[src/rtl/cube_scramble_seq_pkg.sv]
// Shared constants and types for the cube scrambler: face/rotation codes,
// LFSR geometry and the sequencer state encoding.
package cube_pkg;

    localparam int unsigned       LFSR_W    = 16;
    localparam logic [LFSR_W-1:0] LFSR_MASK = 16'hB400;

    localparam logic [2:0] FACE_U    = 3'd0;
    localparam logic [2:0] FACE_D    = 3'd1;
    localparam logic [2:0] FACE_F    = 3'd2;
    localparam logic [2:0] FACE_B    = 3'd3;
    localparam logic [2:0] FACE_L    = 3'd4;
    localparam logic [2:0] FACE_R    = 3'd5;
    localparam logic [2:0] FACE_NONE = 3'd7;

    localparam logic [1:0] ROT_CW  = 2'd1;
    localparam logic [1:0] ROT_DBL = 2'd2;
    localparam logic [1:0] ROT_CCW = 2'd3;

    typedef enum logic [1:0] {
        S_IDLE,
        S_GEN,
        S_OFFER,
        S_FIN
    } state_e;

    // Galois step: shift right, fold the tap mask in when a one falls out.
    function automatic logic [LFSR_W-1:0] lfsr_step(input logic [LFSR_W-1:0] s);
        return (s >> 1) ^ (s[0] ? LFSR_MASK : '0);
    endfunction

endpackage

[src/rtl/cube_scramble_seq_if.sv]
// Move handshake between the scrambler (master) and its consumer (slave).
interface cube_scramble_seq_if;

    logic       move_valid;
    logic       move_ready;
    logic [2:0] move_face;
    logic [1:0] move_rot;

    modport master (
        output move_valid,
        output move_face,
        output move_rot,
        input  move_ready
    );

    modport slave (
        input  move_valid,
        input  move_face,
        input  move_rot,
        output move_ready
    );

endinterface

[src/rtl/cube_scramble_seq_lfsr16.sv]
// Free-running 16-bit Galois LFSR; a zero SEED is replaced by 1 so the
// register can never lock up in the all-zero state.
module cube_lfsr16
    import cube_pkg::*;
#(
    parameter logic [LFSR_W-1:0] SEED = 16'hACE1
) (
    input  logic              clk,
    input  logic              rst,
    output logic [LFSR_W-1:0] state
);

    localparam logic [LFSR_W-1:0] SEED_EFF = (SEED == '0) ? 16'h0001 : SEED;

    always_ff @(posedge clk or negedge rst) begin
        if (!rst) begin
            state <= SEED_EFF;
        end else begin
            state <= lfsr_step(state);
        end
    end

endmodule

[src/rtl/cube_scramble_seq.sv]
// Random cube scramble generator: draws face/rotation moves from an LFSR and
// offers them one at a time. Define CUBE_SCRAMBLE_FACE_FILTER_EN to forbid
// consecutive moves on the same face.
module cube_scramble_seq
    import cube_pkg::*;
#(
    parameter logic [15:0] SEED    = 16'hACE1,
    parameter int unsigned MAX_LEN = 63
) (
    input  logic                       clk,
    input  logic                       rst,
    input  logic                       start,
    input  logic                       abort,
    input  logic [5:0]                 length,
    cube_scramble_seq_if.master        mv,
    output logic                       busy,
    output logic                       done,
    output logic [5:0]                 moves_issued
);

    localparam logic [5:0] LEN_CAP = (MAX_LEN > 63) ? 6'd63 : 6'(MAX_LEN);

    logic [LFSR_W-1:0] lfsr;
    state_e            state;
    logic [5:0]        len_q;
    logic [5:0]        len_clamped;
    logic [5:0]        next_cnt;
    logic [2:0]        cand_face;
    logic [1:0]        cand_rot;
    logic              cand_ok;
`ifdef CUBE_SCRAMBLE_FACE_FILTER_EN
    logic [2:0]        prev_face;
`endif

    cube_lfsr16 #(.SEED(SEED)) u_lfsr (
        .clk   (clk),
        .rst   (rst),
        .state (lfsr)
    );

    assign cand_face   = lfsr[2:0];
    assign cand_rot    = lfsr[4:3];
    assign len_clamped = (length > LEN_CAP) ? LEN_CAP : length;
    assign next_cnt    = moves_issued + 6'd1;

    always_comb begin
        cand_ok = (cand_face <= FACE_R) && (cand_rot != 2'd0);
`ifdef CUBE_SCRAMBLE_FACE_FILTER_EN
        cand_ok = cand_ok && (cand_face != prev_face);
`endif
    end

    always_ff @(posedge clk or negedge rst) begin
        if (!rst) begin
            state         <= S_IDLE;
            mv.move_valid <= 1'b0;
            mv.move_face  <= '0;
            mv.move_rot   <= '0;
            busy          <= 1'b0;
            done          <= 1'b0;
            moves_issued  <= '0;
            len_q         <= '0;
`ifdef CUBE_SCRAMBLE_FACE_FILTER_EN
            prev_face     <= FACE_NONE;
`endif
        end else begin
            done <= 1'b0;
            if (state != S_IDLE && abort) begin
                // A move accepted in the abort cycle still counts.
                if (state == S_OFFER && mv.move_ready) begin
                    moves_issued <= next_cnt;
                end
                state         <= S_IDLE;
                busy          <= 1'b0;
                mv.move_valid <= 1'b0;
            end else begin
                case (state)
                    S_IDLE: begin
                        if (start) begin
                            moves_issued <= '0;
                            len_q        <= len_clamped;
                            busy         <= 1'b1;
`ifdef CUBE_SCRAMBLE_FACE_FILTER_EN
                            prev_face    <= FACE_NONE;
`endif
                            if (len_clamped != '0) begin
                                state <= S_GEN;
                            end else begin
                                state <= S_FIN;
                                done  <= 1'b1;
                            end
                        end
                    end
                    S_GEN: begin
                        if (cand_ok) begin
                            mv.move_face  <= cand_face;
                            mv.move_rot   <= cand_rot;
                            mv.move_valid <= 1'b1;
                            state         <= S_OFFER;
                        end
                    end
                    S_OFFER: begin
                        if (mv.move_ready) begin
                            mv.move_valid <= 1'b0;
                            moves_issued  <= next_cnt;
`ifdef CUBE_SCRAMBLE_FACE_FILTER_EN
                            prev_face     <= mv.move_face;
`endif
                            if (next_cnt == len_q) begin
                                state <= S_FIN;
                                done  <= 1'b1;
                            end else begin
                                state <= S_GEN;
                            end
                        end
                    end
                    S_FIN: begin
                        state <= S_IDLE;
                        busy  <= 1'b0;
                    end
                    default: begin
                        state <= S_IDLE;
                        busy  <= 1'b0;
                    end
                endcase
            end
        end
    end

endmodule
[src/flat_wrapper.sv]
// flat-port wrapper written by rule: the top's interface ports become plain ports
module cube_scramble_seq_flat import cube_pkg::*;
#(
    parameter logic [15:0] SEED    = 16'hACE1,
    parameter int unsigned MAX_LEN = 63
)
  (clk, rst, start, abort, length, busy, done, moves_issued, mv_move_valid, mv_move_face, mv_move_rot, mv_move_ready);
  cube_scramble_seq_if mv_i ();
  input  logic clk;
  input  logic rst;
  input  logic start;
  input  logic abort;
  input  logic [5:0] length;
  output logic busy;
  output logic done;
  output logic [5:0] moves_issued;
  output wire logic [$bits(mv_i.move_valid)-1:0] mv_move_valid;
  output wire logic [$bits(mv_i.move_face)-1:0] mv_move_face;
  output wire logic [$bits(mv_i.move_rot)-1:0] mv_move_rot;
  input wire logic [$bits(mv_i.move_ready)-1:0] mv_move_ready;
  assign mv_move_valid = mv_i.move_valid;
  assign mv_move_face = mv_i.move_face;
  assign mv_move_rot = mv_i.move_rot;
  assign mv_i.move_ready = mv_move_ready;
  cube_scramble_seq #(.SEED(SEED), .MAX_LEN(MAX_LEN)) u_core (.clk(clk), .rst(rst), .start(start), .abort(abort), .length(length), .mv(mv_i), .busy(busy), .done(done), .moves_issued(moves_issued));
endmodule
[config.mk]
export PLATFORM = ihp-sg13g2
export DESIGN_NAME = cube_scramble_seq_flat
export DESIGN_NICKNAME = d
export VERILOG_FILES = /design/src/rtl/cube_scramble_seq_pkg.sv /design/src/rtl/cube_scramble_seq_if.sv /design/src/rtl/cube_scramble_seq_lfsr16.sv /design/src/rtl/cube_scramble_seq.sv /design/src/flat_wrapper.sv
export SDC_FILE = /design/constraint.sdc
export NUM_CORES = 1
export LEC_CHECK = 0
export BUFFER_PORTS_ARGS = -buffer_cell sg13g2_buf_2
export CORE_ASPECT_RATIO = 0.75
export CORE_MARGIN = 17
export CORE_UTILIZATION = 56
export DETAILED_ROUTE_END_ITERATION = 10
export GPL_TIMING_DRIVEN = 0
export PLACE_DENSITY = 0.86
export SYNTH_ARGS = -nofsm -noshare
export SYNTH_HDL_FRONTEND = slang
export SYNTH_HIERARCHICAL = 1
export SYNTH_SLANG_ARGS = --single-unit
[constraint.sdc]
create_clock -name clk -period 1.2 [get_ports clk]
set_clock_uncertainty 0.1 [all_clocks]
set_input_delay 0 -clock clk [delete_from_list [all_inputs] [get_ports clk]]
set_output_delay 0 -clock clk [all_outputs]
set_load 0.01 [all_outputs]
==> flow_metrics.env, run 1 <==
export IMPL_gp_congestion=0.508
export IMPL_root_buffer="buf_4"
export IMPL_setup_viol=2
export IMPL_netlist_area_um2=2970
export IMPL_grt_pass1_vias=1274
export IMPL_final_cell_mix="dfrbpq_1 (33), buf_2 (28), buf_1 (21), inv_1 (19), mux2_1 (14)"
export IMPL_cts_buffers=9
export IMPL_fp_dieArea_um2=11500
export IMPL_grt_max_degree=9
export IMPL_tightest_slew_ps=331
export IMPL_outcome="complete, but fails checks"
export IMPL_p_sw_share_pct=17.5
export IMPL_cap_violations=0
export IMPL_layout_drive_gt1_share_pct=21.7
export IMPL_p_sw_w=0.000494
export IMPL_start_util_pct=58.8
export IMPL_leakagePower_nw=116
export IMPL_power_share_combinational_pct=13.1
export IMPL_num_vias=1260
export IMPL_die_w_um=118
export IMPL_clk_pin_slew_worst_paths_ps=40
export IMPL_register_area_um2=1870
export IMPL_fanout_violations=0
export IMPL_firstDrtPassIters=4
export IMPL_dp_hpwl_mm=3.52
export IMPL_viasPerCell=6.09
export IMPL_synthesis_nets=152
export IMPL_min_path_type="in -> reg"
export IMPL_syn_to_final_growth_pct=22.4
export IMPL_taps=0
export IMPL_cp_start_kind="flip-flop"
export IMPL_pwr_share_clk_pct=19.3
export IMPL_die_h_um=97.1
export IMPL_nets=218
export IMPL_violations="negative setup slack"
export IMPL_total_power_w=0.00282
export IMPL_cts_tree="built"
export IMPL_postLayoutCoreUtil_pct=71.9
export IMPL_grt_pass1_wl_mm=8.14
export IMPL_vdd_drop_max_mv=4.67
export IMPL_multi_input_area_um2=976
export IMPL_n_fill_cell=207
export IMPL_drt_iter0_drc=99
export IMPL_pwr_share_seq_pct=67.6
export IMPL_io_pins=25
export IMPL_mostFrequentLayoutCell="dfrbpq_1"
export IMPL_drt_wirelength_per_cell_um=23.7
export IMPL_clock_latency_ps=220
export IMPL_rsz0062_at_grt="true"
export IMPL_syn_instance_count=141
export IMPL_setup_tns_ps=-75.8
export IMPL_num_rows=16
export IMPL_cts_sinks=38
export IMPL_globalRoute_totalOverflow=0
export IMPL_ant_nets=0
export IMPL_min_period_ps=1250
export IMPL_route_detailed_drc=0
export IMPL_fmax_mhz=801
export IMPL_period_share_pct=104
export IMPL_antenna_found_initial=0
export IMPL_avgSynthCellArea_um2=21.1
export IMPL_fin_ws_ps=-47.7
export IMPL_port_buffers=24
export IMPL_yosys_warnings=5
export IMPL_drt_wl_total_mm=4.91
export IMPL_gr_usage_all_layers_pct=6.53
export IMPL_fp_coreArea_um2=5050
export IMPL_htreeDepth=3
export IMPL_internal_power_w=0.00232
export IMPL_slew_headroom_pct=86.8
export IMPL_clockBufferDepth=2
export IMPL_critPathKind="reg -> reg"
export IMPL_cp_end_kind="flip-flop"
export IMPL_cp_max_fo=8
export IMPL_critPathRequiredTime_ps=1190
export IMPL_arrival_ps=1240
export IMPL_finalHoldViolCount=0
export IMPL_diodes=0
export IMPL_slew_violations=0
export IMPL_p_per_area_nw_per_um2=775
==> layout make-up <==
cell class              instances  area share [%]
clock buffers                   9            3.59
clock inverters                 2           0.300
plain buffers                   2           0.449
inverters                      17            2.55
flip-flops and latches         38            51.5
multi-input cells              83            26.9
repair buffers                 56            14.8
==> state kept, by name, indices dropped and copies added (netlist names) <==
name / flops
u_core/busy: 1
u_core/done: 1
u_core/len_q: 6
u_core/moves_issued: 6
u_core/mv.move_face: 3
u_core/mv.move_rot: 2
u_core/mv.move_valid: 1
u_core/state: 2
u_core/u_lfsr/state: 16
==> worst max-delay path: stages (launching register included) <==
cell,delay [ps]
dfrbpq_1,220
buf_2,110
buf_1,160
nor4_2,170
nand4_1,170
buf_1,100
o21ai_1,90
==> layer usage <==
metal / routed length, um / GRT usage, % / vias up
Metal3: 2170 / 9.73 / 32
Metal5: 0 / 0 / -
Metal2: 2610 / 17.2 / 580
Metal1: - / - / 648
Metal4: 132 / 0.212 / 0
==> through the flow <==
stage / instances / hold WS [ps] / area [um^2] / setup WS, ps
2_1_floorplan: 141 / -18.4 / 2970 / 69.5
3_3_place_gp: 165 / 85.7 / 3190 / -44.1
6_report: 207 / 49.2 / 3630 / -47.7
5_1_grt: 207 / 63.0 / 3630 / -124
4_1_cts: 200 / 28.6 / 3610 / -30.8
3_5_place_dp: 175 / 84.2 / 3260 / -204
==> power by group through the flow <==
stage	Combinational [W]	Clock, W	Sequential, W
global route	0.000406	0.000608	0.00192
floorplan	0.000200	0	0.00192
finish	0.000370	0.000544	0.00190
detailed placement	0.000348	0	0.00192
CTS	0.000374	0.000553	0.00191
global placement	0.000328	0	0.00192
==> path summary, 6_finish.rpt <==
check	startpoint	to	slack [ps]	cells after the start
max	u_core/state[0]$_DFFE_PN0P_	u_core/state[1]$_DFFE_PN0P_	-50	6
min	mv_move_ready	u_core/mv.move_valid$_DFFE_PN0P_	50	4
max reg2reg	u_core/state[0]$_DFFE_PN0P_	u_core/state[1]$_DFFE_PN0P_	-50	6
min reg2reg	u_core/u_lfsr/state[6]$_DFF_PN1_	u_core/u_lfsr/state[5]$_DFF_PN1_	90	0
max in group asynchronous	rst	u_core/mv.move_rot[0]$_DFFE_PN0P_	580	3
min in group asynchronous	rst	u_core/len_q[0]$_DFFE_PN0P_	100	2
==> timing repair <==
item | in CTS | in global routing
gates resized for setup | 10 | 1
setup buffers | 6 | 10
hold endpoints to repair | 11 | 0
pin swaps | 4 | 6
hold buffers | 9 | 0
setup endpoints to repair | 4 | 8
Note: power is estimated with default switching activity, not from simulation.
==> inputs of run 2 (changes only) <==
--- a/config.mk
+++ b/config.mk
@@ -9,9 +9,11 @@
 export CORE_ASPECT_RATIO = 0.75
 export CORE_MARGIN = 17
 export CORE_UTILIZATION = 56
+export CTS_CLUSTER_DIAMETER = 80
 export DETAILED_ROUTE_END_ITERATION = 10
 export GPL_TIMING_DRIVEN = 0
-export PLACE_DENSITY = 0.86
+export HOLD_SLACK_MARGIN = 0.05
+export PLACE_DENSITY = 0.81
 export SYNTH_ARGS = -nofsm -noshare
 export SYNTH_HDL_FRONTEND = slang
 export SYNTH_HIERARCHICAL = 1
==> run 2 against run 1 <==
Against the previous run: the flow still finishes with violations (negative setup slack); die area unchanged; utilization up 0.79 points; critical path depth down 1; flip-flop and latch count unchanged; via count down 0.40%; sequential share of layout area down 0.61 points; clock power about the same; worst hold slack better by 5.2 ps; setup slack better by 42 ps; global-route usage about the same; fmax up 3.4%; critical endpoint is now u_core/done$_DFF_PN0_; highest routed layer is now Metal5.
==> flow_metrics.env, run 2 (synthesized netlist as in run 1, its figures left out) <==
export IMPL_fmax_mhz=829
export IMPL_taps=0
export IMPL_finalHoldViolCount=0
export IMPL_fanout_violations=0
export IMPL_violations="negative setup slack"
export IMPL_ant_nets=0
export IMPL_die_w_um=118
export IMPL_fp_dieArea_um2=11500
export IMPL_cp_end_kind="flip-flop"
export IMPL_io_pins=25
export IMPL_clockBufferDepth=2
export IMPL_drt_wirelength_per_cell_um=24.8
export IMPL_setup_worst_path_start="u_core/state[0]$_DFFE_PN0P_"
export IMPL_leakagePower_nw=113
export IMPL_cp_start_kind="flip-flop"
export IMPL_antenna_found_initial=0
export IMPL_die_h_um=97.1
export IMPL_viasPerCell=6.15
export IMPL_largest_reg_flops=16
export IMPL_outcome="complete, but fails checks"
export IMPL_grt_pass1_vias=1209
export IMPL_placed_cells=176
export IMPL_grt_max_degree=9
export IMPL_fin_ws_ps=-6.18
export IMPL_start_util_pct=58.8
export IMPL_min_period_ps=1210
export IMPL_layout_drive_gt1_share_pct=23.0
export IMPL_cts_buffers=9
export IMPL_fp_coreArea_um2=5050
export IMPL_top_regs="u_core/u_lfsr/state x16, u_core/len_q x6, u_core/moves_issued x6"
export IMPL_diodes=0
export IMPL_slew_headroom_pct=86.6
export IMPL_num_rows=16
export IMPL_globalRoute_totalOverflow=0
export IMPL_p_sw_w=0.000501
export IMPL_route_detailed_drc=0
export IMPL_port_buffers=24
export IMPL_num_vias=1255
export IMPL_nets=215
export IMPL_gr_usage_all_layers_pct=6.51
export IMPL_critPathRequiredTime_ps=1180
export IMPL_rsz0062_at_grt="true"
export IMPL_stdcell_count=204
export IMPL_clk_pin_slew_worst_paths_ps=40
export IMPL_regMostFlops="u_core/u_lfsr/state"
export IMPL_pwr_share_clk_pct=19.2
export IMPL_r2r_start="u_core/state[0]$_DFFE_PN0P_"
export IMPL_mostFrequentLayoutCell="dfrbpq_1"
export IMPL_syn_to_final_growth_pct=23.7
export IMPL_final_cell_mix="dfrbpq_1 (34), buf_2 (27), inv_1 (19), buf_1 (15), mux2_1 (14)"
export IMPL_dp_hpwl_mm=3.69
export IMPL_cts_tree="built"
export IMPL_drt_iter0_drc=160
export IMPL_period_share_pct=101
export IMPL_p_sw_share_pct=17.6
export IMPL_min_delay_start="mv_move_ready"
export IMPL_slew_violations=0
export IMPL_tightest_slew_ps=337
export IMPL_drt_wl_total_mm=5.05
export IMPL_gp_congestion=0.506
export IMPL_arrival_ps=1190
export IMPL_cp_max_fo=8
export IMPL_root_buffer="buf_4"
export IMPL_min_path_type="in -> reg"
export IMPL_setup_viol=1
export IMPL_pwr_share_seq_pct=67.1
export IMPL_clock_latency_ps=220
export IMPL_cts_sinks=38
export IMPL_cap_violations=0
export IMPL_firstDrtPassIters=4
export IMPL_power_share_combinational_pct=13.7
export IMPL_internal_power_w=0.00234
export IMPL_p_per_area_nw_per_um2=772
export IMPL_whs_ps=54.4
export IMPL_critPathKind="reg -> reg"
export IMPL_htreeDepth=3
export IMPL_vdd_drop_max_mv=4.56
export IMPL_grt_pass1_wl_mm=8.02
## run 2: changes by cell type in the layout (fill, tap and decap cells not counted), sizes merged
| cell | previous run | this run |
|---|---|---|
| buf | 58 | 55 |
## run 2: layout make-up
cell class / instances / area [um^2]
flip-flops and latches: 38 / 1870
fillers: 219 / 1380
multi-input cells: 83 / 976
repair buffers: 53 / 579
clock buffers: 9 / 131
inverters: 17 / 92.5
plain buffers: 2 / 16.3
clock inverters: 2 / 10.9
## run 2: metal layers
layer,routed length (um),up-vias,GRT usage (%)
Metal1,-,642,-
Metal2,2600,556,16.7
Metal3,2200,55,10.2
Metal4,246,2,0
Metal5,8,-,0
## run 2: power by group through the flow
stage | Clock (W) | Sequential, W | Combinational (W)
after CTS | 0.000552 | 0.00191 | 0.000380
final | 0.000546 | 0.00190 | 0.000388
after floorplan | 0 | 0.00192 | 0.000200
after global placement | 0 | 0.00191 | 0.000328
after detailed placement | 0 | 0.00192 | 0.000354
after global routing | 0.000601 | 0.00192 | 0.000423
## run 2: stage by stage
| stage | instance area (um^2) | power [W] | utilization, % | setup WS, ps | TNS, ps |
|---|---|---|---|---|---|
| floorplan | 2970 | 0.00212 | - | 69.5 | 0 |
| global placement | 3190 | 0.00224 | 63.1 | -47.0 | -57.4 |
| detailed placement | 3270 | 0.00228 | 64.7 | -214 | -439 |
| CTS | 3610 | 0.00284 | 71.5 | -17.4 | -17.4 |
| global route | 3670 | 0.00294 | 72.7 | -94.9 | -188 |
| finish | 3670 | 0.00284 | 72.7 | -6.18 | -6.18 |
## run 2: critical path, cell delays in order (launching register included)
cell and delay (ps):
dfrbpq_1 220, buf_2 100, buf_1 150, nor4_2 170
nand4_1 180, o21ai_1 140
## run 2: timing repair
item                       4_1_cts  5_1_grt
hold endpoints to repair        11        0
resized for setup               10        1
hold buffers                     9        0
gates cloned                     0        0
pin swaps                        4        5
setup buffers                    5        4
setup endpoints to repair        4        6
## run 2: worst paths after layout
path	slack, ps	endpoint	cells past startpoint
min in group asynchronous	120	u_core/state[1]$_DFFE_PN0P_	3
setup / recovery	-6	u_core/done$_DFF_PN0_	5
hold / removal	50	u_core/moves_issued[4]$_DFFE_PN0P_	5
hold reg to reg	90	u_core/u_lfsr/state[5]$_DFF_PN1_	0
setup reg to reg	-6	u_core/done$_DFF_PN0_	5
max in group asynchronous	540	u_core/mv.move_face[2]$_DFFE_PN0P_	4
==> inputs of run 3 (changes only) <==
--- a/config.mk
+++ b/config.mk
@@ -5,15 +5,16 @@
 export SDC_FILE = /design/constraint.sdc
 export NUM_CORES = 1
 export LEC_CHECK = 0
+export ABC_AREA = 1
 export BUFFER_PORTS_ARGS = -buffer_cell sg13g2_buf_2
 export CORE_ASPECT_RATIO = 0.75
 export CORE_MARGIN = 17
-export CORE_UTILIZATION = 56
+export CORE_UTILIZATION = 55
 export CTS_CLUSTER_DIAMETER = 80
 export DETAILED_ROUTE_END_ITERATION = 10
 export GPL_TIMING_DRIVEN = 0
 export HOLD_SLACK_MARGIN = 0.05
-export PLACE_DENSITY = 0.81
+export PLACE_DENSITY = 0.8
 export SYNTH_ARGS = -nofsm -noshare
 export SYNTH_HDL_FRONTEND = slang
 export SYNTH_HIERARCHICAL = 1
==> run 3 against run 2 <==
Against the previous run: the run still ends with negative setup slack unresolved; critical path depth is 6 higher; sequential power grew 15%; first-iteration DRC count fell by 38%; via count is 6.5% higher; fmax shrank 6.2%; clock-buffer cell count is the same; final cell count rose by 14%; setup slack worse by 80 ps; non-clock buffer count increased by 2.
==> flow_metrics.env, run 3 <==
export IMPL_outcome="complete, but fails checks"
export IMPL_violations="negative setup slack"
export IMPL_slew_violations=0
export IMPL_p_per_area_nw_per_um2=993
export IMPL_nets=244
export IMPL_drt_wl_total_mm=5.22
export IMPL_min_delay_start="u_core/u_lfsr/state[7]$_DFF_PN1_"
export IMPL_cap_violations=0
export IMPL_finalHoldViolCount=0
export IMPL_dp_hpwl_mm=3.67
export IMPL_htreeDepth=3
export IMPL_grt_pass1_vias=1386
export IMPL_n_fill_cell=218
export IMPL_synthesis_nets=177
export IMPL_cp_max_fo=4
export IMPL_pwr_share_seq_pct=59.5
export IMPL_register_area_um2=1870
export IMPL_cts_buffers=9
export IMPL_timing_rr_end="u_core/done$_DFF_PN0_"
export IMPL_cts_sinks=38
export IMPL_grt_pass1_wl_mm=8.37
export IMPL_final_cell_mix="dfrbpq_1 (33), nand2_1 (32), buf_2 (26), inv_1 (25), buf_1 (20)"
export IMPL_io_pins=25
export IMPL_place_ws_ps=-117
export IMPL_clockBufferDepth=2
export IMPL_die_h_um=97.6
export IMPL_cp_end_kind="flip-flop"
export IMPL_min_path_type="reg -> reg"
export IMPL_drt_iter0_drc=100
export IMPL_fp_dieArea_um2=11600
export IMPL_avgSynthCellArea_um2=17.9
export IMPL_root_buffer="buf_4"
export IMPL_yosys_warnings=5
export IMPL_mostFrequentLayoutCell="dfrbpq_1"
export IMPL_port_buffers=24
export IMPL_ant_nets=0
export IMPL_holdPathEnd="u_core/u_lfsr/state[6]$_DFF_PN1_"
export IMPL_syn_instance_count=166
export IMPL_min_period_ps=1290
export IMPL_leakagePower_nw=115
export IMPL_period_share_pct=107
export IMPL_critPathKind="reg -> reg"
export IMPL_antenna_found_initial=0
export IMPL_viasPerCell=5.74
export IMPL_largest_reg_flops=16
export IMPL_r2r_slack_ps=-90
export IMPL_whs_path_depth=0
export IMPL_setup_tns_ps=-132
export IMPL_fin_ws_ps=-86.2
export IMPL_rsz0062_at_grt="true"
export IMPL_internal_power_w=0.00278
export IMPL_pwr_share_clk_pct=14.8
export IMPL_start_util_pct=58.1
export IMPL_r2r_start="u_core/moves_issued[0]$_DFFE_PN0P_"
export IMPL_tightest_slew_ps=246
export IMPL_cts_tree="built"
export IMPL_slew_headroom_pct=90.2
export IMPL_gr_usage_all_layers_pct=6.71
export IMPL_power_share_combinational_pct=25.6
export IMPL_layout_drive_gt1_share_pct=23.6
export IMPL_die_w_um=119
export IMPL_critPathRequiredTime_ps=1190
export IMPL_netlist_area_um2=2970
export IMPL_p_sw_w=0.000886
export IMPL_cp_start_kind="flip-flop"
export IMPL_multi_input_area_um2=965
export IMPL_arrival_ps=1280
export IMPL_setup_viol=2
export IMPL_top_regs="u_core/u_lfsr/state x16, u_core/len_q x6, u_core/moves_issued x6"
export IMPL_taps=0
export IMPL_fmax_mhz=777
export IMPL_num_rows=16
export IMPL_regMostFlops="u_core/u_lfsr/state"
export IMPL_fanout_violations=0
export IMPL_clock_latency_ps=220
export IMPL_syn_to_final_growth_pct=24.5
export IMPL_diodes=0
export IMPL_vdd_drop_max_mv=6.07
export IMPL_gp_congestion=0.504
export IMPL_drt_wirelength_per_cell_um=22.4
export IMPL_fp_coreArea_um2=5110
export IMPL_num_vias=1337
export IMPL_route_detailed_drc=0
export IMPL_firstDrtPassIters=4
export IMPL_p_sw_share_pct=24.1
export IMPL_globalRoute_totalOverflow=0
export IMPL_grt_max_degree=9
export IMPL_clk_pin_slew_worst_paths_ps=40
export IMPL_reg2regPathDepth=11
-- run 3: how the worst max path moves through the flow --
stage                     cells past startpoint                     endpoint  slack, ps                          startpoint
after floorplan                              10  u_core/state[1]$_DFFE_PN0P_         70  u_core/moves_issued[0]$_DFFE_PN0P_
final                                        11        u_core/done$_DFF_PN0_        -90  u_core/moves_issued[0]$_DFFE_PN0P_
after global placement                       10  u_core/state[1]$_DFFE_PN0P_        -50  u_core/moves_issued[0]$_DFFE_PN0P_
after detailed placement                      8        u_core/done$_DFF_PN0_       -120  u_core/moves_issued[0]$_DFFE_PN0P_
after CTS                                     9        u_core/done$_DFF_PN0_        -60  u_core/moves_issued[0]$_DFFE_PN0P_
after global routing                          7        u_core/done$_DFF_PN0_       -190  u_core/moves_issued[1]$_DFFE_PN0P_
-- run 3: layout make-up --
cell class,count,share of cell area (%)
sequential,38,50.6
multi-input combinational,101,26.1
timing repair buffer,56,15.2
inverter,26,4.07
clock buffer,9,3.53
clock inverter,2,0.295
buffer,1,0.196
-- run 3: layer usage --
layer   routed length (um)  track usage (%)  vias up
Metal1                   -                -      693
Metal2                2600             16.1      586
Metal3                2260             10.5       58
Metal4                 359             1.08        0
Metal5                   0                0        -
-- run 3: timing repair --
item | CTS | global route
endpoints found under the setup margin | 7 | 16
gates resized for setup | 5 | 7
pin swaps | 8 | 7
hold endpoints to repair | 12 | 0
hold buffers | 10 | 0
setup buffers | 11 | 6
-- run 3: stage by stage --
step           util, %  hold WS, ps  power, W  cell area [um^2]  instances
2_1_floorplan        -        -2.99   0.00268              2970        166
3_3_place_gp      62.4         71.7   0.00291              3190        190
3_5_place_dp      63.2         80.5   0.00297              3230        196
4_1_cts           71.0         97.8   0.00360              3630        228
5_1_grt           72.3          105   0.00386              3700        233
6_report          72.3         97.1   0.00367              3700        233
-- run 3: critical path, stage by stage (launching register included) --
cell and delay (ps):
dfrbpq_2 200, buf_8 80, buf_1 80, nand2_1 40, inv_1 30, nor3_1 90, nand3_1 100, nor2_1 90
nand2_1 70, nor2_2 70, nand3_1 120, a21oi_2 90
-- run 3: power by group through the flow --
stage	combinational, W	clock, W	sequential [W]
after CTS	0.000846	0.000557	0.00219
after detailed placement	0.000750	0	0.00222
final	0.000941	0.000544	0.00219
after global routing	0.00104	0.000608	0.00221
after global placement	0.000710	0	0.00220
after floorplan	0.000472	0	0.00221
